[src/rtl/delay_timer_multi.sv]
// delay_timer_multi: multi-channel programmable microsecond delay timer.
// Each channel counts whole microseconds with a prescaler (FREQ_MHZ clk
// cycles per microsecond) feeding a microsecond down-counter. Channels run
// one-shot or periodic and are completely independent of each other.
//
// Optional feature: define DELAY_TIMER_MULTI_PAUSE_EN to add the pause[]
// input, which freezes a running channel's counters while it is held high.
//
// state   | meaning
// --------+----------------------------------------------------------------
// IDLE    | channel inactive; no timing in progress, done = 0
// RUN     | counting toward the next expiry; busy = 1
// DONE    | one-shot (or zero delay) expiry reached; done = 1 until start/abort
module delay_timer_multi #(
  parameter int FREQ_MHZ    = 50,
  parameter int NUM_CH      = 4,
  parameter int DELAY_WIDTH = 16
) (
  input  logic                          clk,
  input  logic                          rst,
  input  logic [NUM_CH-1:0]             start,
  input  logic [NUM_CH-1:0]             abort,
  input  logic [NUM_CH-1:0]             periodic,
  input  logic [NUM_CH*DELAY_WIDTH-1:0] delay_us,
`ifdef DELAY_TIMER_MULTI_PAUSE_EN
  input  logic [NUM_CH-1:0]             pause,
`endif
  output logic [NUM_CH-1:0]             busy,
  output logic [NUM_CH-1:0]             done,
  output logic [NUM_CH-1:0]             expire
);

  localparam int PW = (FREQ_MHZ > 1) ? $clog2(FREQ_MHZ) : 1;
  localparam logic [PW-1:0]          PRESC_MAX = PW'(FREQ_MHZ - 1);
  localparam logic [DELAY_WIDTH-1:0] REM_ONE   = DELAY_WIDTH'(1);

  typedef enum logic [1:0] {
    ST_IDLE = 2'd0,
    ST_RUN  = 2'd1,
    ST_DONE = 2'd2
  } state_t;

  for (genvar i = 0; i < NUM_CH; i++) begin : g_ch
    state_t                 state_q, state_d;
    logic [PW-1:0]          presc_q, presc_d;
    logic [DELAY_WIDTH-1:0] rem_q, rem_d;
    logic [DELAY_WIDTH-1:0] reload_q, reload_d;
    logic                   mode_q, mode_d;
    logic                   busy_q, done_q, expire_q;
    logic                   busy_d, done_d, expire_d;
    logic                   expire_evt;
    logic                   run_en;
    logic [DELAY_WIDTH-1:0] delay_in;
    logic [PW-1:0]          base_presc;
    logic [DELAY_WIDTH-1:0] base_rem;
    logic [DELAY_WIDTH-1:0] base_reload;
    logic                   base_mode;
    logic                   tick_wrap;
    logic                   tick_hit;

    assign delay_in = delay_us[i*DELAY_WIDTH +: DELAY_WIDTH];

`ifdef DELAY_TIMER_MULTI_PAUSE_EN
    assign run_en = ~pause[i];
`else
    assign run_en = 1'b1;
`endif

    // The start cycle itself is the first prescaler tick (it is cycle 0 of
    // the delay), so a start ticks from the freshly loaded values rather
    // than from the old counters. This puts expiry in cycle N*FREQ_MHZ.
    assign base_presc  = start[i] ? '0          : presc_q;
    assign base_rem    = start[i] ? delay_in    : rem_q;
    assign base_reload = start[i] ? delay_in    : reload_q;
    assign base_mode   = start[i] ? periodic[i] : mode_q;
    assign tick_wrap   = (base_presc == PRESC_MAX);
    assign tick_hit    = tick_wrap && (base_rem == REM_ONE);

    // Next-state and counter update: abort beats start, start beats expiry.
    always_comb begin
      state_d    = state_q;
      presc_d    = presc_q;
      rem_d      = rem_q;
      reload_d   = reload_q;
      mode_d     = mode_q;
      expire_evt = 1'b0;
      if (abort[i]) begin
        state_d = ST_IDLE;
        presc_d = '0;
        rem_d   = '0;
      end else if (start[i] && (delay_in == '0)) begin
        // Zero delay expires once and parks in DONE even in periodic mode,
        // otherwise it would re-trigger every cycle.
        state_d    = ST_DONE;
        presc_d    = '0;
        rem_d      = '0;
        reload_d   = '0;
        mode_d     = periodic[i];
        expire_evt = 1'b1;
      end else if (start[i] || (state_q == ST_RUN)) begin
        state_d  = ST_RUN;
        presc_d  = base_presc;
        rem_d    = base_rem;
        reload_d = base_reload;
        mode_d   = base_mode;
        if (run_en) begin
          if (!tick_wrap) begin
            presc_d = base_presc + PW'(1);
          end else begin
            presc_d = '0;
            if (!tick_hit) begin
              rem_d = base_rem - REM_ONE;
            end else begin
              expire_evt = 1'b1;
              if (base_mode) begin
                rem_d = base_reload;
              end else begin
                state_d = ST_DONE;
                rem_d   = '0;
              end
            end
          end
        end
      end
    end

    // Output decode from the next state so the flags register alongside it.
    always_comb begin
      busy_d   = (state_d == ST_RUN);
      done_d   = (state_d == ST_DONE);
      expire_d = expire_evt;
    end

    // State, counter and output registers with synchronous reset.
    always_ff @(posedge clk) begin
      if (rst) begin
        state_q  <= ST_IDLE;
        presc_q  <= '0;
        rem_q    <= '0;
        reload_q <= '0;
        mode_q   <= 1'b0;
        busy_q   <= 1'b0;
        done_q   <= 1'b0;
        expire_q <= 1'b0;
      end else begin
        state_q  <= state_d;
        presc_q  <= presc_d;
        rem_q    <= rem_d;
        reload_q <= reload_d;
        mode_q   <= mode_d;
        busy_q   <= busy_d;
        done_q   <= done_d;
        expire_q <= expire_d;
      end
    end

    assign busy[i]   = busy_q;
    assign done[i]   = done_q;
    assign expire[i] = expire_q;
  end

endmodule

[config.mk]
export PLATFORM = ihp-sg13g2
export DESIGN_NAME = delay_timer_multi
export DESIGN_NICKNAME = d
export VERILOG_FILES = /design/src/rtl/delay_timer_multi.sv
export SDC_FILE = /design/constraint.sdc
export NUM_CORES = 1
export LEC_CHECK = 0
export ABC_AREA = 1
export ABC_CLOCK_PERIOD_IN_PS = 2000
export BUFFER_PORTS_ARGS = -buffer_cell sg13g2_buf_2
export CAP_MARGIN = 20
export CORE_MARGIN = 35
export CORE_UTILIZATION = 49
export DETAILED_ROUTE_END_ITERATION = 16
export PLACE_DENSITY = 0.68
export SLEW_MARGIN = 20
export SYNTH_ARGS = -nofsm -noshare
export SYNTH_HDL_FRONTEND = slang
export SYNTH_SLANG_ARGS = --single-unit
[constraint.sdc]
create_clock -name clk -period 2 [get_ports clk]
set_clock_uncertainty 0.1 [all_clocks]
set_input_delay 0.3 -clock clk [delete_from_list [all_inputs] [get_ports clk]]
set_output_delay 0.3 -clock clk [all_outputs]
set_load 0.05 [all_outputs]
==> run metrics, run 1 <==
RR Endpoint g_ch[0].rem_q[7]; dpl hpwl 33700 um; pin count of the biggest net entering global routing 17; Inst Count DP 1878; die width 273 um; Synth Flop Type dfrbpq_1; Design Area, Final 0.0240 mm^2; pins over their fanout limit 1; WP data required 2.14 ns; setup TNS 0 ns; synthesized instance count 1560; R2R Path Start g_ch[0].presc_q[0]; # IOs 90; Leak 1080 nW; Total GRT Usage 7.28%; hold path start abort[1]; worst skew pair latency 0.37 ns; die height 273 um; worst vdd ir 7.34 mV; CP Max Fanout 7; CP Class reg -> reg; Final min period 1.63 ns; ant diodes 0; number of CTS-inserted buffers 49; sequential share of power 53.3%; vias per cell 5.57; initial drt markers 569; status finished with violations; Initial Util 50.7%; total of max-cap violations 0; Worst setup SP type flop; largest cells by area after synthesis dfrbpq_1, a21oi_1, o21ai_1; register bit total from synthesis 176; Sw Share 18.8%; cell taking the most area after synthesis dfrbpq_1; register area share after synthesis 42.7%; first drt pass iteration count 5; vias 10.8k; Final Hold Vio Count 0; synth unique cells 35; CTS Root Cell buf_8; post-CTS setup buffers 0; hold path cells 3; # DRC 0; Netlist Area Pre-Place 0.0202 mm^2; clk buf depth 3; Ys Warns 1; Worst Tran Pin Value 0.349 ns; H-tree depth 5; final std cells w/o fill 1943; P&R area growth vs syn 19.2%; total gr overflow 0; global-route wire length before repair 65600 um; Power Total 9.41 mW; Post-Syn Area per Cell 12.9 um^2; Placement Cell Area 0.0225 mm^2; clock sinks 176; RSZ-0062 raised after global routing no; Psw 1.77 mW; failing checks max-fanout violations; remaining antenna violation count 0; Slew HR 86.1%; period utilization 81.3%; n_taps 0; CTS tree built; initial antenna violation count 0; critical path arrival 1.77 ns; R2R Setup Slk 0.37 ns; cts hold-fix bufs 0; Clock Power Share 37.9%; PwrDens 391 mW/mm^2; Worst Hold Margin 0.0423 ns; share of layout cells above drive strength 1 11.0%; Setup Viol. Count Final 0; vias in the first global route 10.9k; Reg2Reg Depth 10; Hold Crit Class in -> reg; Core ar. 0.0398 mm^2; critical path capture point type flop; Synth top area share 42.7%; Internal 7.64 mW; Port Buf Inserts 89; row count 52; final WL 41700 um; GP Congestion 0.531; Peak Freq 0.615 GHz; clk slew on worst S/H paths 0.03 ns; worst min-delay path endpoint g_ch[1].busy_q; Slew Viols, Final 0; CTS resizes 0; die area 0.0745 mm^2; combinational fraction of design power 8.8%; Nets 2007; Avg WL per Cell 21.4 um
==> cells by family (layout without fill, tap and decap cells) <==
kind of cell           Yosys count  after routing  synth area share (%)
other                            1            176                0.0360
AND/OR/NAND/NOR                575            575                  23.9
AO/OA/AOI/OAI                  464            464                  21.2
flip-flops                     176            176                  42.7
buffers and inverters          335            543                  11.5
XOR/XNOR                         9              9                 0.647
==> placed cells by master (no fill, tap or decap), types with 3 or more instances in the layout <==
| cell | n |
|---|---|
| a21o_1 | 10 |
| a21oi_1 | 225 |
| a22oi_1 | 6 |
| and2_1 | 6 |
| and3_1 | 3 |
| buf_1 | 121 |
| buf_16 | 16 |
| buf_2 | 108 |
| buf_8 | 38 |
| dfrbpq_1 | 176 |
| inv_1 | 250 |
| inv_2 | 8 |
| nand2_1 | 192 |
| nand2_2 | 9 |
| nand2b_1 | 15 |
| nand3_1 | 47 |
| nand3b_1 | 6 |
| nand4_1 | 17 |
| nor2_1 | 150 |
| nor2_2 | 13 |
| nor2b_1 | 37 |
| nor2b_2 | 6 |
| nor3_1 | 48 |
| nor3_2 | 10 |
| nor4_1 | 13 |
| o21ai_1 | 221 |
| tiehi | 176 |
| xnor2_1 | 7 |
==> power by group through the flow <==
stage               registers (mW)  logic [mW]  clock network, mW
floorplan                     5.04       0.577                  0
global placement              5.05       0.801                  0
detailed placement            5.05       0.811                  0
CTS                           5.01       0.817               3.64
global route                  5.02       0.933               3.80
finish                        5.01       0.828               3.57
==> Yosys cell counts, types with 15 or more instances <==
| library cell | number |
|---|---|
| nand2_1 | 192 |
| nand3_1 | 47 |
| nand4_1 | 17 |
| buf_2 | 22 |
| nor2_1 | 150 |
| nor2b_1 | 37 |
| o21ai_1 | 221 |
| nor3_1 | 48 |
| inv_1 | 234 |
| dfrbpq_1 | 176 |
| buf_1 | 52 |
| a21oi_1 | 225 |
| nand2b_1 | 15 |
==> registers in the layout, indices dropped and copies added, names as in the netlist <==
register,count
g_ch.reload_q,64
g_ch.rem_q,64
g_ch.state_q,8
g_ch.done_q,4
g_ch.expire_q,4
g_ch.busy_q,4
g_ch.presc_q,24
g_ch.mode_q,4
==> metal layers <==
layer	track usage [%]	routed length [um]	vias up
Metal2	17.6	21900	4844
Metal4	0	920	2
Metal3	12.1	18800	186
Metal1	-	-	5788
Metal5	0	6	-
==> final cells by class <==
class	count	area [um^2]
Timing Repair Buffer	235	1990
Clock buffer	49	1500
Tie cell	176	1280
Fill cell	2282	15800
Multi-Input combinational cell	1048	9230
Sequential cell	176	8620
Clock inverter	16	87.1
Inverter	243	1340
==> through the flow <==
step	util [%]	setup WS, ns
after floorplan	-	0.402
after global placement	56.4	0.0565
after detailed placement	56.4	0.0692
after CTS	60.4	0.384
after global routing	60.4	0.164
final	60.4	0.374
==> critical path: stages, from the launching register on <==
cell      delay, ns
dfrbpq_1       0.22
inv_1          0.05
nor3_1         0.12
nor2b_2        0.16
inv_1          0.05
nor2_1         0.11
nand2_1        0.12
nor3_2         0.25
buf_2          0.19
nand2_1        0.06
a21oi_1        0.08
==> worst max path at each step <==
stage	depth (start not counted)	startpoint	slack (ns)	to
2_1_floorplan	13	start[1]	0.40	g_ch[1].rem_q[9]
3_3_place_gp	15	start[0]	0.06	g_ch[0].done_q
3_5_place_dp	12	start[2]	0.07	g_ch[2].rem_q[5]
4_1_cts	10	g_ch[0].presc_q[0]	0.38	g_ch[0].rem_q[7]
5_1_grt	10	g_ch[0].presc_q[0]	0.16	g_ch[0].rem_q[7]
6_report	10	g_ch[0].presc_q[0]	0.37	g_ch[0].rem_q[7]
(Power assumes the default switching activity.)
==> run 2: changes to the inputs <==
--- a/config.mk
+++ b/config.mk
@@ -5,14 +5,14 @@
 export SDC_FILE = /design/constraint.sdc
 export NUM_CORES = 1
 export LEC_CHECK = 0
-export ABC_AREA = 1
-export ABC_CLOCK_PERIOD_IN_PS = 2000
+export ABC_AREA = 0
+export ABC_CLOCK_PERIOD_IN_PS = 1470
 export BUFFER_PORTS_ARGS = -buffer_cell sg13g2_buf_2
 export CAP_MARGIN = 20
 export CORE_MARGIN = 35
 export CORE_UTILIZATION = 49
 export DETAILED_ROUTE_END_ITERATION = 16
-export PLACE_DENSITY = 0.68
+export PLACE_DENSITY = 0.71
 export SLEW_MARGIN = 20
 export SYNTH_ARGS = -nofsm -noshare
 export SYNTH_HDL_FRONTEND = slang
==> constraint.sdc (replaced) <==
create_clock -name clk -period 1.47 [get_ports clk]
set_clock_uncertainty 0.1 [all_clocks]
set_input_delay 0.2205 -clock clk [delete_from_list [all_inputs] [get_ports clk]]
set_output_delay 0.2205 -clock clk [all_outputs]
set_load 0.05 [all_outputs]
==> run 2 against run 1 <==
Against the previous run:
- the flow finishes with violations (max-fanout violations, negative setup slack)
- non-clock buffer count is 274 higher
- maximum frequency is 7.4% higher
- sequential power rose by 35%
- critical path type unchanged
==> run metrics, run 2 <==
status finished with violations; failing checks max-fanout violations, negative setup slack; n_taps 0; Ys Warns 1; Worst setup SP type flop; # IOs 90; H-tree depth 5; die area 0.0742 mm^2; Core ar. 0.0397 mm^2; Netlist Area Pre-Place 0.0201 mm^2; most frequent cells in the layout buf_1, a21oi_1, nand2_1; clk slew on worst S/H paths 0.03 ns; Worst Hold Margin 0.0289 ns; CTS tree built; Synth Flop Type dfrbpq_1; vias per cell 5.86; largest cells by area after synthesis dfrbpq_1, a21oi_1, nand2_1; R2R Path Start g_ch[2].presc_q[0]; Total GRT Usage 8.04%; filler cell count 1980; pins over their fanout limit 1; row count 52; critical path capture point type flop; hold path start delay_us[42]; vias in the first global route 11.5k; leading cell type by number of instances after synthesis a21oi_1; synth unique cells 32; remaining antenna violation count 0; post-synthesis simple-gate area fraction 25.6%; global-route wire length before repair 72800 um; Port Buf Inserts 89; number of CTS-inserted buffers 49; Post-Syn Area per Cell 14.5 um^2; pin count of the biggest net entering global routing 17; DR top layer Metal5; CP startpoint g_ch[2].presc_q[0]; final std cells w/o fill 2013; share of layout cells above drive strength 1 14.9%; GP Congestion 0.510; die height 272 um; post-synthesis xor/xnor area fraction 2.89%; Metal2 Wirelength 24900 um; Leak 945 nW; dpl hpwl 35300 um; register area share after synthesis 43.0%; PwrDens 477 mW/mm^2; register bit total from synthesis 176; DR WL Metal4 2130 um; P&R area growth vs syn 35.5%; clock sinks 176; CP Class reg -> reg; CP Max Fanout 5; Setup Viol. Count Final 10; Synth top area share 43.0%; setup ws final -0.0434 ns; Hold Crit Class in -> reg; WP data required 1.61 ns; Peak Freq 0.661 GHz; initial drt markers 693; Slew HR 87.2%; clk buf depth 3; Inst Count DP 1876; largest registers g_ch.reload_q: 64 flops, g_ch.rem_q: 64 flops, g_ch.presc_q: 24 flops; synthesized instance count 1384; period utilization 103%; Worst Tran Pin Value 0.322 ns; # DRC 0; synth cell count leaders a21oi_1, nand2_1, dfrbpq_1; final WL 47200 um; Final Hold Vio Count 0; first drt pass iteration count 5; RSZ-0062 raised after global routing yes; Avg WL per Cell 23.5 um; CTS Root Cell buf_8; post-synthesis compound-gate area fraction 17.9%; largest family of logic cells by synthesized area simple AND/OR/NAND/NOR gates; most common cell after layout, fill and taps aside buf_1; cell taking the most area after synthesis dfrbpq_1; Nets 2077; Slew Viols, Final 0; critical path arrival 1.65 ns; die width 272 um; Final min period 1.51 ns; vias 11.8k; ant diodes 0; worst skew pair latency 0.37 ns; total of max-cap violations 0; mux share of post-synthesis cell area 5.15%; worst vdd ir 14.0 mV; Metal3 wire length 20100 um; total gr overflow 0; Initial Util 50.5%; initial antenna violation count 0
run 2: changes by cell type in the layout (fill, tap and decap cells not counted), moves of 26 or more:
cell	previous run	this run
o21ai_1	221	104
nor2_1	150	81
a21oi_1	225	185
mux2_1	0	57
buf_2	108	140
dlygate4sd3_1	0	46
or2_1	1	27
buf_1	121	291
inv_1	250	48
run 2: cells by family (layout without fill, tap and decap cells):
| family | count (synthesis) | in the layout |
|---|---|---|
| DFF | 176 | 176 |
| other | 1 | 176 |
| buffers and inverters | 152 | 606 |
| AOI/OAI and AO/OA | 369 | 369 |
| muxes | 57 | 57 |
| xor gates and xnor gates | 40 | 40 |
| and+or+nand+nor | 589 | 589 |
run 2: what timing repair did:
action | in CTS | in global routing
setup buffers | 6 | 22
hold buffers | 46 | 0
gates resized for setup | 7 | 88
endpoints found under the hold margin | 47 | 0
endpoints found under the setup margin | 15 | 82
cloned | 0 | 0
pin swaps | 3 | 86
run 2: critical path, cell delays in order (launching register included):
cell      delay, ns
dfrbpq_2       0.19
nand2b_1       0.08
or4_1          0.25
buf_2          0.11
buf_2          0.08
nor4_2         0.14
buf_2          0.14
nand3_1        0.09
a22oi_1        0.11
a21oi_1        0.10
run 2: routing by layer:
metal | track usage [%] | vias to the layer above
Metal1 | - | 6040
Metal2 | 20.2 | 5367
Metal3 | 12.6 | 390
Metal4 | 0.0288 | 2
Metal5 | 0 | -
run 2: layout make-up:
class | instances | area, um^2 | area share, %
inverters | 32 | 174 | 0.641
tie cells | 176 | 1280 | 4.70
clock buffers | 49 | 1500 | 5.53
multi-input cells | 1055 | 10700 | 39.5
flip-flops and latches | 176 | 8630 | 31.8
clock inverters | 16 | 87.1 | 0.320
repair buffers | 509 | 4760 | 17.5
run 2: power breakdown:
group	internal, mW	total [mW]	switching [mW]
clock	3.26	4.92	1.66
sequential	6.70	6.77	0.0784
combinational	0.561	1.27	0.706
run 2: final timing paths:
path / depth (start not counted) / slack (ns) / to
hold / removal: 4 / 0.03 / g_ch[2].reload_q[10]
setup / recovery: 9 / -0.04 / g_ch[2].rem_q[11]
setup reg to reg: 9 / -0.04 / g_ch[2].rem_q[11]
hold reg to reg: 2 / 0.19 / g_ch[0].reload_q[15]
run 2: metrics by stage:
stage               power, mW  TNS (ns)  util, %  cell area, um^2  setup WS, ns
CTS                      13.0         0     66.8            26500       0.00454
detailed placement       7.95    -11.62     60.6            24100        -0.274
finish                   13.0    -0.207     68.4            27200       -0.0434
global placement         7.92     -6.29     60.6            24100        -0.146
global route             13.4     -2.64     68.4            27200        -0.139
floorplan                7.48    -0.118        -            21300       -0.0434
